**config.mk**
```make
export PLATFORM = ihp-sg13g2
export DESIGN_NAME = snoop_coerencia
export DESIGN_NICKNAME = d
export VERILOG_FILES = /design/src/rtl/snoop_pkg.sv /design/src/rtl/snoop_arbitro_rr.sv /design/src/rtl/snoop_coerencia.sv
export SDC_FILE = /design/constraint.sdc
export NUM_CORES = 1
export LEC_CHECK = 0
export ABC_AREA = 1
export BUFFER_PORTS_ARGS = -buffer_cell sg13g2_buf_2
export CAP_MARGIN = 20
export CORE_MARGIN = 24
export CORE_UTILIZATION = 30
export CTS_BUF_LIST = sg13g2_buf_4
export CTS_CLUSTER_DIAMETER = 50
export CTS_CLUSTER_SIZE = 6
export DETAILED_ROUTE_END_ITERATION = 10
export GPL_ROUTABILITY_DRIVEN = 0
export HOLD_SLACK_MARGIN = 0.12
export SLEW_MARGIN = 5
export SYNTH_ARGS = -nofsm -noshare
export SYNTH_HDL_FRONTEND = slang
export SYNTH_SLANG_ARGS = --single-unit
```
**constraint.sdc**
```tcl
create_clock -name clock -period 2.3 [get_ports clock]
set_input_delay 0.345 -clock clock [delete_from_list [all_inputs] [get_ports clock]]
set_output_delay 0.345 -clock clock [all_outputs]
set_load 0.005 [all_outputs]
```
**src/rtl/snoop_pkg.sv**
```systemverilog
// snoop_pkg: shared encodings for the MSI snooping-coherence controller.
// Line states, bus messages, request opcodes and the transaction FSM states.
package snoop_pkg;

  typedef enum logic [1:0] {
    INVALID   = 2'b00,
    SHARED    = 2'b01,
    EXCLUSIVE = 2'b10
  } estado_t;

  typedef enum logic [1:0] {
    BUS_NONE   = 2'b00,
    WRITE_MISS = 2'b01,
    INVALIDATE = 2'b10,
    READ_MISS  = 2'b11
  } bus_t;

  typedef enum logic {
    READ  = 1'b0,
    WRITE = 1'b1
  } op_t;

  typedef enum logic [2:0] {
    OCIOSO,
    ANALISA,
    BARRAMENTO,
    WRITEBACK,
    MEMORIA,
    CONCLUI
  } fsm_t;

endpackage

```
**src/rtl/snoop_arbitro_rr.sv**
```systemverilog
// snoop_arbitro_rr: round-robin request picker. Returns the first set request
// at or after the pointer, wrapping modulo N_PROC.
module snoop_arbitro_rr #(
  parameter  int N_PROC = 3,
  localparam int PW     = $clog2(N_PROC)
) (
  input  logic [N_PROC-1:0] req_valid,
  input  logic [PW-1:0]     ptr,
  output logic [PW-1:0]     gnt_idx,
  output logic              gnt_vld
);

  // Scan from the farthest offset down so the nearest requester wins
  always_comb begin
    gnt_idx = '0;
    gnt_vld = 1'b0;
    for (int i = N_PROC - 1; i >= 0; i--) begin
      if (req_valid[(int'(ptr) + i) % N_PROC]) begin
        gnt_idx = PW'((int'(ptr) + i) % N_PROC);
        gnt_vld = 1'b1;
      end
    end
  end

endmodule

```
**src/rtl/snoop_coerencia.sv**
```systemverilog
// snoop_coerencia: MSI snooping-coherence transaction engine for N_PROC
// direct-mapped caches on one bus. Holds every cache's state/tag array, runs
// one transaction at a time and sequences write-backs and memory reads.
// Optional build macro SNOOP_ESTATISTICA_EN adds saturating 16-bit hit/miss
// counters on ports cont_hit/cont_miss.
module snoop_coerencia
  import snoop_pkg::*;
#(
  parameter  int N_PROC  = 3,
  parameter  int IDX_W   = 2,
  parameter  int TAG_W   = 4,
  parameter  int LAT_MEM = 4,
  localparam int ADDR_W  = TAG_W + IDX_W,
  localparam int PW      = $clog2(N_PROC)
) (
  input  logic                     clock,
  input  logic                     reset,
  input  logic [N_PROC-1:0]        req_valid,
  input  logic [N_PROC-1:0]        req_op,
  input  logic [N_PROC*ADDR_W-1:0] req_addr,
  output logic [N_PROC-1:0]        req_ack,
  output logic                     resp_hit,
  output logic [1:0]               bus_msg,
  output logic [PW-1:0]            bus_origem,
  output logic                     wb_valid,
  output logic [PW-1:0]            wb_proc,
  output logic                     aborta_acesso_mem,
  output logic                     mem_rd,
  output logic                     ocupado,
  input  logic [PW-1:0]            dbg_proc,
  input  logic [IDX_W-1:0]         dbg_idx,
  output logic [1:0]               dbg_estado
`ifdef SNOOP_ESTATISTICA_EN
  ,
  output logic [15:0]              cont_hit,
  output logic [15:0]              cont_miss
`endif
);

  localparam int LINES = 2 ** IDX_W;
  localparam int CW    = $clog2(LAT_MEM + 1);

  fsm_t             fsm_q;
  estado_t          est_q [N_PROC][LINES];
  logic [TAG_W-1:0] tag_q [N_PROC][LINES];

  logic [PW-1:0]    ptr_q;
  logic [PW-1:0]    proc_q;
  op_t              op_q;
  logic [TAG_W-1:0] tag_l_q;
  logic [IDX_W-1:0] idx_l_q;
  logic             hit_q;
  logic             vic_pend_q;
  logic             own_pend_q;
  logic             abort_q;
  logic [PW-1:0]    own_idx_q;
  logic [CW-1:0]    mem_cnt_q;

  logic [PW-1:0]    gnt_idx;
  logic             gnt_vld;

  estado_t          req_est;
  logic [TAG_W-1:0] req_tag;
  logic             a_hit;
  logic             a_vic;
  logic             a_own;
  logic [PW-1:0]    a_own_idx;

  snoop_arbitro_rr #(.N_PROC(N_PROC)) u_arbitro (
    .req_valid (req_valid),
    .ptr       (ptr_q),
    .gnt_idx   (gnt_idx),
    .gnt_vld   (gnt_vld)
  );

  assign ocupado    = (fsm_q != OCIOSO);
  assign dbg_estado = est_q[dbg_proc][dbg_idx];

  // Classify the latched request against the arrays: hit, victim, remote owner
  always_comb begin
    req_est   = est_q[proc_q][idx_l_q];
    req_tag   = tag_q[proc_q][idx_l_q];
    a_hit     = (req_est != INVALID) && (req_tag == tag_l_q);
    a_vic     = !a_hit && (req_est == EXCLUSIVE);
    a_own     = 1'b0;
    a_own_idx = '0;
    for (int p = 0; p < N_PROC; p++) begin
      if ((PW'(p) != proc_q) && (est_q[p][idx_l_q] == EXCLUSIVE) &&
          (tag_q[p][idx_l_q] == tag_l_q)) begin
        a_own     = 1'b1;
        a_own_idx = PW'(p);
      end
    end
  end

  // Transaction FSM with registered outputs and array updates
  always_ff @(posedge clock or posedge reset) begin
    if (reset) begin
      fsm_q             <= OCIOSO;
      ptr_q             <= '0;
      proc_q            <= '0;
      op_q              <= READ;
      tag_l_q           <= '0;
      idx_l_q           <= '0;
      hit_q             <= 1'b0;
      vic_pend_q        <= 1'b0;
      own_pend_q        <= 1'b0;
      abort_q           <= 1'b0;
      own_idx_q         <= '0;
      mem_cnt_q         <= '0;
      req_ack           <= '0;
      resp_hit          <= 1'b0;
      bus_msg           <= BUS_NONE;
      bus_origem        <= '0;
      wb_valid          <= 1'b0;
      wb_proc           <= '0;
      aborta_acesso_mem <= 1'b0;
      mem_rd            <= 1'b0;
      for (int p = 0; p < N_PROC; p++) begin
        for (int i = 0; i < LINES; i++) begin
          est_q[p][i] <= INVALID;
          tag_q[p][i] <= '0;
        end
      end
    end else begin
      // Pulsed outputs fall back to idle unless a transition drives them
      req_ack           <= '0;
      resp_hit          <= 1'b0;
      bus_msg           <= BUS_NONE;
      bus_origem        <= '0;
      wb_valid          <= 1'b0;
      wb_proc           <= '0;
      aborta_acesso_mem <= 1'b0;
      mem_rd            <= 1'b0;

      case (fsm_q)
        OCIOSO: begin
          if (gnt_vld) begin
            proc_q               <= gnt_idx;
            op_q                 <= op_t'(req_op[gnt_idx]);
            {tag_l_q, idx_l_q}   <= req_addr[gnt_idx*ADDR_W +: ADDR_W];
            ptr_q                <= (gnt_idx == PW'(N_PROC - 1)) ? '0 : gnt_idx + 1'b1;
            fsm_q                <= ANALISA;
          end
        end

        ANALISA: begin
          hit_q      <= a_hit;
          vic_pend_q <= a_vic;
          own_pend_q <= !a_hit && a_own;
          abort_q    <= !a_hit && a_own;
          own_idx_q  <= a_own_idx;
          if (a_hit && ((op_q == READ) || (req_est == EXCLUSIVE))) begin
            fsm_q    <= CONCLUI;
            req_ack  <= N_PROC'(1) << proc_q;
            resp_hit <= 1'b1;
          end else begin
            fsm_q             <= BARRAMENTO;
            bus_origem        <= proc_q;
            aborta_acesso_mem <= !a_hit && a_own;
            if (a_hit)
              bus_msg <= INVALIDATE;
            else if (op_q == READ)
              bus_msg <= READ_MISS;
            else
              bus_msg <= WRITE_MISS;
          end
        end

        BARRAMENTO: begin
          // Snoopers react to the message broadcast this cycle
          for (int p = 0; p < N_PROC; p++) begin
            if ((PW'(p) != proc_q) && (est_q[p][idx_l_q] != INVALID) &&
                (tag_q[p][idx_l_q] == tag_l_q)) begin
              if (bus_msg == READ_MISS) begin
                if (est_q[p][idx_l_q] == EXCLUSIVE)
                  est_q[p][idx_l_q] <= SHARED;
              end else begin
                est_q[p][idx_l_q] <= INVALID;
              end
            end
          end
          if (hit_q) begin
            fsm_q    <= CONCLUI;
            req_ack  <= N_PROC'(1) << proc_q;
            resp_hit <= 1'b1;
          end else if (vic_pend_q) begin
            fsm_q             <= WRITEBACK;
            vic_pend_q        <= 1'b0;
            wb_valid          <= 1'b1;
            wb_proc           <= proc_q;
            aborta_acesso_mem <= abort_q;
          end else if (own_pend_q) begin
            fsm_q             <= WRITEBACK;
            own_pend_q        <= 1'b0;
            wb_valid          <= 1'b1;
            wb_proc           <= own_idx_q;
            aborta_acesso_mem <= 1'b1;
          end else begin
            fsm_q     <= MEMORIA;
            mem_rd    <= 1'b1;
            mem_cnt_q <= CW'(LAT_MEM - 1);
          end
        end

        WRITEBACK: begin
          // Victim goes first; the owner write-back, if any, follows it
          if (own_pend_q) begin
            own_pend_q        <= 1'b0;
            wb_valid          <= 1'b1;
            wb_proc           <= own_idx_q;
            aborta_acesso_mem <= 1'b1;
          end else if (abort_q) begin
            fsm_q   <= CONCLUI;
            req_ack <= N_PROC'(1) << proc_q;
          end else begin
            fsm_q     <= MEMORIA;
            mem_rd    <= 1'b1;
            mem_cnt_q <= CW'(LAT_MEM - 1);
          end
        end

        MEMORIA: begin
          if (mem_cnt_q == '0) begin
            fsm_q   <= CONCLUI;
            req_ack <= N_PROC'(1) << proc_q;
          end else begin
            mem_cnt_q <= mem_cnt_q - 1'b1;
          end
        end

        CONCLUI: begin
          est_q[proc_q][idx_l_q] <= (op_q == READ) ? SHARED : EXCLUSIVE;
          tag_q[proc_q][idx_l_q] <= tag_l_q;
          fsm_q                  <= OCIOSO;
        end

        default: fsm_q <= OCIOSO;
      endcase
    end
  end

`ifdef SNOOP_ESTATISTICA_EN
  function automatic logic [15:0] sat_inc(input logic [15:0] v);
    return (v == 16'hFFFF) ? v : v + 16'd1;
  endfunction

  // Hit/miss statistics, counted once per completed transaction
  always_ff @(posedge clock or posedge reset) begin
    if (reset) begin
      cont_hit  <= '0;
      cont_miss <= '0;
    end else if (fsm_q == CONCLUI) begin
      if (hit_q)
        cont_hit <= sat_inc(cont_hit);
      else
        cont_miss <= sat_inc(cont_miss);
    end
  end
`endif

endmodule

```
==> results of run 1 <==
==> worst max-delay path, cell delays in order, from the launching register on <==
cell	delay (ps)
dfrbpq_1	310
buf_2	190
nand2_2	190
inv_2	80
buf_1	180
nand2_1	80
nand2_1	40
nor2_1	50
nor2_1	60
nor2_1	40
nand2_1	50
nor2_1	50
a21oi_1	110
nand4_1	260
nand2_2	90
nor2b_2	60
nor2b_1	60
==> registers in the layout (all words and copies together) (netlist names), 2 cells and up <==
register    flops
tag_q          48
est_q          24
tag_l_q         4
fsm_q           3
mem_cnt_q       3
req_ack         3
bus_msg         2
bus_origem      2
idx_l_q         2
own_idx_q       2
ptr_q           2
wb_proc         2
==> cell families after synthesis <==
| family | synth area share |
|---|---|
| AOI/OAI and AO/OA | 0.162 |
| muxes | 0.00162 |
| xor gates and xnor gates | 0.0143 |
| and+or+nand+nor | 0.273 |
| buffers and inverters | 0.0807 |
| DFF | 0.468 |
==> metrics by stage <==
stage                     total power (W)  cell area, sq um   util  std cells
after floorplan                   0.00540             11200      -        800
after global placement            0.00593             11600  0.319        871
after detailed placement          0.00596             11600  0.319        871
after CTS                         0.00662             11900  0.326        893
after global routing              0.00701             11900  0.326        893
final                             0.00661             11900  0.326        893
==> where the power goes <==
| part | total [W] | internal [W] | switching (W) |
|---|---|---|---|
| clock | 0.000670 | 0.000277 | 0.000392 |
| sequential | 0.00369 | 0.00337 | 0.000316 |
| combinational | 0.00225 | 0.000812 | 0.00144 |
==> cell type report <==
| class | instances | area share |
|---|---|---|
| flip-flops and latches | 107 | 0.440 |
| repair buffers | 107 | 0.0726 |
| multi-input cells | 574 | 0.424 |
| clock buffers | 17 | 0.0207 |
| inverters | 83 | 0.0399 |
| clock inverters | 5 | 0.00229 |
==> synth_stat cells <==
| cell type | n |
|---|---|
| or3_1 | 1 |
| mux2_1 | 1 |
| dfrbpq_1 | 107 |
| nor2b_1 | 7 |
| buf_4 | 2 |
| buf_1 | 25 |
| inv_1 | 79 |
| inv_8 | 1 |
| nor2_1 | 78 |
| nand2b_2 | 6 |
| a21oi_1 | 42 |
| nand3b_1 | 3 |
| nor3_1 | 7 |
| inv_2 | 2 |
| nor3_2 | 2 |
| nand4_1 | 4 |
| buf_8 | 7 |
| nand2_1 | 157 |
| nor2_2 | 6 |
| nand2b_1 | 11 |
| nand2_2 | 26 |
| xnor2_1 | 11 |
| a21o_1 | 6 |
| nand3_1 | 52 |
| a221oi_1 | 1 |
| nor2b_2 | 4 |
| and2_1 | 4 |
| buf_16 | 1 |
| inv_4 | 1 |
| a22oi_1 | 15 |
| buf_2 | 1 |
| o21ai_1 | 130 |
==> how the worst max path moves through the flow <==
| stage | cells past startpoint | from | end |
|---|---|---|---|
| 2_1_floorplan | 1 | reset | abort_q |
| 3_3_place_gp | 14 | idx_l_q[1] | fsm_q[1] |
| 3_5_place_dp | 16 | idx_l_q[1] | aborta_acesso_mem |
| 4_1_cts | 15 | idx_l_q[1] | req_ack[2] |
| 5_1_grt | 14 | idx_l_q[1] | fsm_q[1] |
| 6_report | 16 | idx_l_q[0] | req_ack[2] |
==> per-layer routing <==
metal,wire (um),part of all wire
Metal5,12,0.00052
Metal4,551,0.024
Metal3,11300,0.49
Metal2,11100,0.48
==> reports/metrics.cfg, run 1 <==
[worst_setup_path]
worst_setup_path_end_kind = flop
r2r.worst_path.cells = 16
path_class = reg2reg
arrival_ps = 2200
critPathLaunchType = flop
required_ps = 2480
r2r-end = req_ack[2]
r2r_start = idx_l_q[0]
r2r_slack_ps = 290
crit_path_max_fanout = 8

[logic_synthesis]
synthCells = 800
synth.area.top_cells = dfrbpq_1 47%, o21ai_1 11%, nand2_1 10%, nor2_1 5.1%, nand3_1 4.2%
synth_top_area_cell = dfrbpq_1
synth_cell_types = 32
avgSynthCellArea_sq_um = 14.0
syn_nets = 830
synth.top_cell.area_share = 0.468
synth-warning-count = 1
yosys_register_bits = 107
syn_area_sq_um = 11200
yosysSeqAreaShare = 0.468

[timing]
period_share = 0.875
report.final.setup_viol = 0
finClkSkew_ps = 8.18
slew_violations = 0
relSlewSlack = 0.865
rsz0062_at_grt = no
hold_ws_ps = 233
fmax_ghz = 0.497
tns_ps = 0
post-route-min-period_ps = 2010
fin_ws_ps = 286
tightest_slew_ps = 338
drv_fanout = 1
finalHoldViolCount = 0

[clock_network]
h-tree-depth = 4
postCtsSetupBuffers = 0
clock_sinks = 107
root_buffer = buf_4
cts_tree = built
cts_buffer_depth = 2
hold_buffers = 0
cts_resized = 0
cts_made_buffers = 17
clk_pin_slew_ps = 50
insertion_delay_ps = 310

[route]
viasPerCell = 6.25
drc_errors = 0
ant_nets = 0
wirelength_um = 23000
initialDrtViolationCount = 236
vias = 5582
wl_per_cell_um = 25.7
dr.pass1.iters = 4

[placement]
hpwl_um = 18300
port_buffers = 45
dpl_worst_slack_ps = 320

[floorplan]
taps = 0
core_area_sq_um = 36500
rows = 50
dieArea_sq_um = 58100
io-pin-count = 46
start_util = 0.307
fp.dieW_um = 241
die_h_um = 241

[global_routing]
metal2_usage = 0.119
use_metal3 = 0.0958
gr-usage-all-layers = 0.0533
top_usage_layer = Metal2
grt_max_degree = 17
metal4_usage = 0.000299
antenna_found_initial = 0
grt.overflow.total = 0
grt_first_pass_wirelength_um = 36400
grt_pass1_vias = 5755

[power_and_ir_drop]
p_leak_nw = 1560
power_per_cell_area_nw_per_um2 = 555
ir_drop_mv = 11.9

[layout]
layout-drive-gt1-share = 0.128
fillers = 2503
multi_input_area_sq_um = 5050
layout_common_cells = 157 x nand2_1, 130 x o21ai_1, 107 x dfrbpq_1
final_common_cell = nand2_1
diodes = 0
seqCellArea_sq_um = 5240
fin_nets = 920
synthToLayoutAreaGrowth_pct = 6.34

[worst_hold_path]
hold_end = tag_l_q[2]
holdPathStages = 3
min_from = req_addr[16]
hold_class = in2reg

[job]
cap_violations = 0

[run_status]
outcome = finished, violations left
violations = max-fanout violations

No activity file was read; power rests on OpenSTA's default activity.
==> inputs of run 2 (changes only) <==
--- a/config.mk
+++ b/config.mk
@@ -16,6 +16,7 @@
 export DETAILED_ROUTE_END_ITERATION = 10
 export GPL_ROUTABILITY_DRIVEN = 0
 export HOLD_SLACK_MARGIN = 0.12
+export PLACE_DENSITY = 0.55
 export SLEW_MARGIN = 5
 export SYNTH_ARGS = -nofsm -noshare
 export SYNTH_HDL_FRONTEND = slang
==> run 2 against run 1 <==
Against the previous run:
- maximum frequency rose by 4.1%
- largest cell class unchanged
- the run still ends with max-fanout violations unresolved
- clock skew increased by 2.4 ps
- critical path type unchanged
- global-route usage up 0.15 points
- largest power group unchanged
==> reports/metrics.cfg, run 2 (same netlist as run 1, synthesis figures left out) <==
[worst_hold_path]
min_from = req_addr[16]  ; unchanged
hold_class = in2reg  ; unchanged

[worst_setup_path]
worst_setup_path_end_kind = flop  ; unchanged
path_class = reg2reg  ; unchanged
r2r_slack_ps = 370  ; was 290 ps
r2r.worst_path.cells = 15  ; was 16
critPathLaunchType = flop  ; unchanged
required_ps = 2490  ; was 2480 ps
arrival_ps = 2120  ; was 2200 ps
r2r-end = req_ack[2]  ; unchanged
startpoint = idx_l_q[0]  ; unchanged
critPathCapture = req_ack[2]  ; unchanged
crit_path_max_fanout = 8  ; unchanged
r2r_start = idx_l_q[0]  ; unchanged

[run_status]
violations = max-fanout violations  ; unchanged
outcome = finished, violations left  ; unchanged

[floorplan]
start_util = 0.307  ; unchanged
fp.dieW_um = 241  ; unchanged
dieArea_sq_um = 58100  ; unchanged
rows = 50  ; unchanged
taps = 0  ; unchanged
io-pin-count = 46  ; unchanged
die_h_um = 241  ; unchanged
core_area_sq_um = 36500  ; unchanged

[route]
wl_per_cell_um = 26.5  ; was 25.7 um
wirelength_um = 23600  ; was 23000 um
drc_errors = 0  ; unchanged
dr.pass1.iters = 4  ; unchanged
initialDrtViolationCount = 231  ; was 236
ant_nets = 0  ; unchanged
viasPerCell = 6.14  ; was 6.25
vias = 5466  ; was 5582

[layout]
final_common_cell = nand2_1  ; unchanged
layout_common_cells = 157 x nand2_1, 130 x o21ai_1, 107 x dfrbpq_1  ; unchanged
layout-drive-gt1-share = 0.128  ; about the same
final_area_sq_um = 11900  ; about the same
diodes = 0  ; unchanged
regMostFlops = tag_q  ; unchanged
fin_nets = 917  ; was 920
instances_no_fill = 890  ; was 893
synthToLayoutAreaGrowth_pct = 6.14  ; was 6.34%
reg.largest.list = tag_q x48, est_q x24, tag_l_q x4  ; unchanged
largest_reg_flops = 48  ; unchanged

[placement]
hpwl_um = 18800  ; was 18300 um
port_buffers = 45  ; unchanged
place_area_sq_um = 11600  ; about the same
place_inst = 868  ; was 871

[timing]
finClkSkew_ps = 10.5  ; was 8.18 ps
finalHoldViolCount = 0  ; unchanged
drv_fanout = 1  ; unchanged
relSlewSlack = 0.845  ; was 0.865
fmax_ghz = 0.517  ; was 0.497 GHz
period_share = 0.841  ; was 0.875
slew_violations = 0  ; unchanged
tightest_slew_ps = 390  ; was 338 ps
report.final.setup_viol = 0  ; unchanged
post-route-min-period_ps = 1930  ; was 2010 ps
tns_ps = 0  ; unchanged
rsz0062_at_grt = no  ; unchanged

[global_routing]
top_usage_layer = Metal2  ; unchanged
grt_pass1_vias = 5610  ; was 5755
metal4_usage = 0.000523  ; was 0.000299
grt_max_degree = 17  ; unchanged
gr-usage-all-layers = 0.0548  ; was 0.0533
antenna_found_initial = 0  ; unchanged
use_metal3 = 0.0964  ; was 0.0958
grt.overflow.total = 0  ; unchanged
metal2_usage = 0.125  ; was 0.119
grt_first_pass_wirelength_um = 36800  ; was 36400 um

[clock_network]
cts_tree = built  ; unchanged
cts_buffer_depth = 2  ; unchanged
insertion_delay_ps = 310  ; about the same
root_buffer = buf_4  ; unchanged
cts_resized = 0  ; unchanged
h-tree-depth = 4  ; unchanged
postCtsSetupBuffers = 0  ; unchanged
clk_pin_slew_ps = 50  ; about the same
cts_made_buffers = 17  ; unchanged
clock_sinks = 107  ; unchanged
hold_buffers = 0  ; unchanged

[job]
cap_violations = 0  ; unchanged

[power_and_ir_drop]
ir_drop_mv = 6.11  ; was 11.9 mV
power_per_cell_area_nw_per_um2 = 558  ; was 555 nW/um^2
p_leak_nw = 1570  ; was 1560 nW

-- run 2: cell count changes in the layout (fill, tap and decap cells not counted) --
cell   delta
buf_1     -3
-- run 2: where the power goes --
group	internal [W]	switching, W
Combinational	0.000806	0.00147
Sequential	0.00337	0.000309
Clock	0.000277	0.000399
-- run 2: cell type report --
type	count	area, sq um
Clock buffer	17	247
Multi-Input combinational cell	574	5050
Fill cell	2473	24600
Inverter	83	475
Timing Repair Buffer	104	842
Clock inverter	5	27.2
Sequential cell	107	5240
-- run 2: through the flow --
stage          utilization  total power, W  hold WS (ps)  setup WS (ps)
2_1_floorplan            -         0.00540           257            810
3_3_place_gp         0.318         0.00597           269            464
3_5_place_dp         0.318         0.00598           270            389
4_1_cts              0.326         0.00666           207            373
5_1_grt              0.326         0.00705           184            132
6_report             0.326         0.00663           227            365
-- run 2: metal layers --
metal | share of wire | wire [um]
Metal3 | 0.50 | 11700
Metal5 | 0.00017 | 4
Metal2 | 0.49 | 11400
Metal4 | 0.018 | 429
-- run 2: worst min path at each step --
stage / to / cells after the start
finish: tag_l_q[2] / 3
global route: tag_l_q[2] / 3
CTS: tag_l_q[2] / 3
detailed placement: mem_cnt_q[2] / 1
global placement: mem_cnt_q[2] / 1
floorplan: mem_cnt_q[2] / 1
-- run 2: critical path: stages (launching register included) --
cell and delay, ps:
dfrbpq_1 330, nand2_2 250, inv_2 130, buf_1 150, nand2_1 70, o21ai_1 50
nor2_1 80, nor2_1 70, nor2_1 60, nand2_2 40, nor2_1 40, a21oi_1 110
nand4_1 260, nand2_2 80, nor2b_2 60, nor2b_1 50
==> inputs of run 3 (changes only) <==
==> constraint.sdc (replaced) <==
create_clock -name clock -period 1.6 [get_ports clock]
set_input_delay 0.24 -clock clock [delete_from_list [all_inputs] [get_ports clock]]
set_output_delay 0.24 -clock clock [all_outputs]
set_load 0.005 [all_outputs]
==> run 3 against run 2 <==
Against the previous run:
- the run ends with max-fanout violations, negative setup slack unresolved
- die area unchanged
- sequential cell count unchanged
- worst setup slack worse by 400 ps
- non-clock buffer count up 79
- total power up 57%
- clock skew up 10 ps
- critical endpoint unchanged
- largest power group unchanged
==> reports/metrics.cfg, run 3 (same netlist as run 1, synthesis figures left out) <==
[global_routing]
grt.overflow.total = 0  ; unchanged
antenna_found_initial = 0  ; unchanged
grt_max_degree = 17  ; unchanged
gr-usage-all-layers = 0.0572  ; was 0.0548
grt_pass1_vias = 5933  ; was 5610
grt_first_pass_wirelength_um = 38500  ; was 36800 um

[layout]
diodes = 0  ; unchanged
regMostFlops = tag_q  ; unchanged
final_core_util = 0.357  ; was 0.326
reg.largest.list = tag_q x48, est_q x24, tag_l_q x4  ; unchanged
largest_reg_flops = 48  ; unchanged
layout-drive-gt1-share = 0.205  ; was 0.128
final_common_cell = o21ai_1  ; was nand2_1
fin_nets = 996  ; was 917
synthToLayoutAreaGrowth_pct = 16.4  ; was 6.14%
layout_common_cells = 130 x o21ai_1, 129 x nand2_1, 104 x dfrbpq_1  ; was 157 x nand2_1, 130 x o21ai_1, 107 x dfrbpq_1

[timing]
tns_ps = -125  ; was 0 ps
period_share = 1.02  ; was 0.841
fmax_ghz = 0.611  ; was 0.517 GHz
hold_ws_ps = 158  ; was 227 ps
drv_fanout = 1  ; unchanged
report.final.setup_viol = 6  ; was 0
slew_violations = 0  ; unchanged
finClkSkew_ps = 21.0  ; was 10.5 ps
fin_ws_ps = -36.4  ; was 365 ps
post-route-min-period_ps = 1640  ; was 1930 ps
rsz0062_at_grt = yes  ; was no
finalHoldViolCount = 0  ; unchanged
tightest_slew_ps = 316  ; was 390 ps
relSlewSlack = 0.874  ; was 0.845

[floorplan]
start_util = 0.307  ; unchanged
die_h_um = 241  ; unchanged
taps = 0  ; unchanged
io-pin-count = 46  ; unchanged
fp.dieW_um = 241  ; unchanged
dieArea_sq_um = 58100  ; unchanged
core_area_sq_um = 36500  ; unchanged
rows = 50  ; unchanged

[clock_network]
cts_made_buffers = 17  ; unchanged
root_buffer = buf_4  ; unchanged
h-tree-depth = 4  ; unchanged
insertion_delay_ps = 330  ; was 310 ps
clock_sinks = 107  ; unchanged
cts_buffer_depth = 2  ; unchanged
clk_pin_slew_ps = 50  ; about the same
cts_tree = built  ; unchanged

[worst_hold_path]
holdPathStages = 3  ; unchanged
hold_class = in2reg  ; unchanged

[worst_setup_path]
path_class = reg2reg  ; unchanged
r2r_slack_ps = -40  ; was 370 ps
r2r.worst_path.cells = 18  ; was 15
critPathMaxStageDelay_ps = 190  ; was 330 ps
required_ps = 1790  ; was 2490 ps
critical_path.most_common_cell = nand2_2  ; was nor2_1
cpMaxStageDelayCell = dfrbpq_2  ; was dfrbpq_1
worst_setup_path_end_kind = flop  ; unchanged
arrival_ps = 1830  ; was 2120 ps
crit_chain = buf_8 > nor2_2 > buf_2 > buf_8 > nand2_2 > nand2_2 > nor2_2 > nor2_2 > nor2_2 > nand2_1 > nand2_1 > nand2_2 > nand2_2 > nor2b_2 > nand4_1 > nand2_2 > nor2b_2 > nor2b_1  ; was nand2_2 > inv_2 > buf_1 > nand2_1 > o21ai_1 > nor2_1 > nor2_1 > nor2_1 > nand2_2 > nor2_1 > a21oi_1 > nand4_1 > nand2_2 > nor2b_2 > nor2b_1
crit_path_max_fanout = 7  ; was 8
critPathLaunchType = flop  ; unchanged

[power_and_ir_drop]
ir_drop_mv = 24.1  ; was 6.11 mV
p_leak_nw = 1510  ; was 1570 nW
power_per_cell_area_nw_per_um2 = 800  ; was 558 nW/um^2

[route]
ant_nets = 0  ; unchanged
vias = 5767  ; was 5466
dr.pass1.iters = 4  ; unchanged
wl_per_cell_um = 25.4  ; was 26.5 um
wl_metal2_um = 12000  ; was 11400 um
dr_wl_metal3_um = 12200  ; was 11700 um
wl_metal4_um = 361  ; was 429 um
drc_errors = 0  ; unchanged
initialDrtViolationCount = 256  ; was 231
wirelength_um = 24600  ; was 23600 um
viasPerCell = 5.95  ; was 6.14

[placement]
port_buffers = 45  ; unchanged
hpwl_um = 19500  ; was 18800 um

[run_status]
outcome = finished, violations left  ; unchanged
violations = max-fanout violations, negative setup slack  ; was max-fanout violations

[job]
cap_violations = 0  ; unchanged

==> run 3: area by class of cell <==
type,count,area [sq um]
Fill cell,2457,23400
Sequential cell,107,5250
Multi-Input combinational cell,574,5230
Timing Repair Buffer,183,1800
Inverter,83,475
Clock buffer,17,247
Clock inverter,5,27.2
==> run 3: power breakdown <==
part / switching [W] / total, W / internal, W
logic: 0.00237 / 0.00416 / 0.00179
registers: 0.000417 / 0.00527 / 0.00485
clock network: 0.000594 / 0.000994 / 0.000399
==> run 3: critical path: cells and delay by family, from the launching register on <==
kind / cells / cell delay [ps]
DFF: 1 / 190
and+or+nand+nor: 15 / 1030
buffers and inverters: 3 / 280
==> run 3: final timing paths <==
path | start | to
max | idx_l_q[0] | req_ack[2]
min | req_addr[3] | tag_l_q[1]
max reg2reg | idx_l_q[0] | req_ack[2]
min reg2reg | mem_cnt_q[2] | mem_cnt_q[2]
max in group asynchronous | reset | tag_q[45]
min in group asynchronous | reset | mem_cnt_q[0]
==> run 3: metal layers <==
layer,track usage,share of wire,up-vias
Metal5,0,0.00061,-
Metal4,0,0.015,2
Metal3,0.102,0.50,70
Metal2,0.129,0.49,2665
Metal1,-,-,3030
==> run 3: repair_timing <==
item | 4_1_cts | 5_1_grt
gates resized for setup | 37 | 31
setup buffers | 14 | 3
pin swaps | 17 | 20
hold endpoints to repair | 3 | 4
hold buffers | 3 | 4
endpoints found under the setup margin | 23 | 50
==> run 3: metrics by stage <==
step / worst slack, ps / std cells / area [sq um] / total power [W]
floorplan: 127 / 800 / 11200 / 0.00776
global placement: -17.6 / 925 / 12200 / 0.00900
detailed placement: -66.4 / 925 / 12200 / 0.00904
CTS: -43.6 / 962 / 12800 / 0.0103
global route: -174 / 969 / 13000 / 0.0111
finish: -36.4 / 969 / 13000 / 0.0104
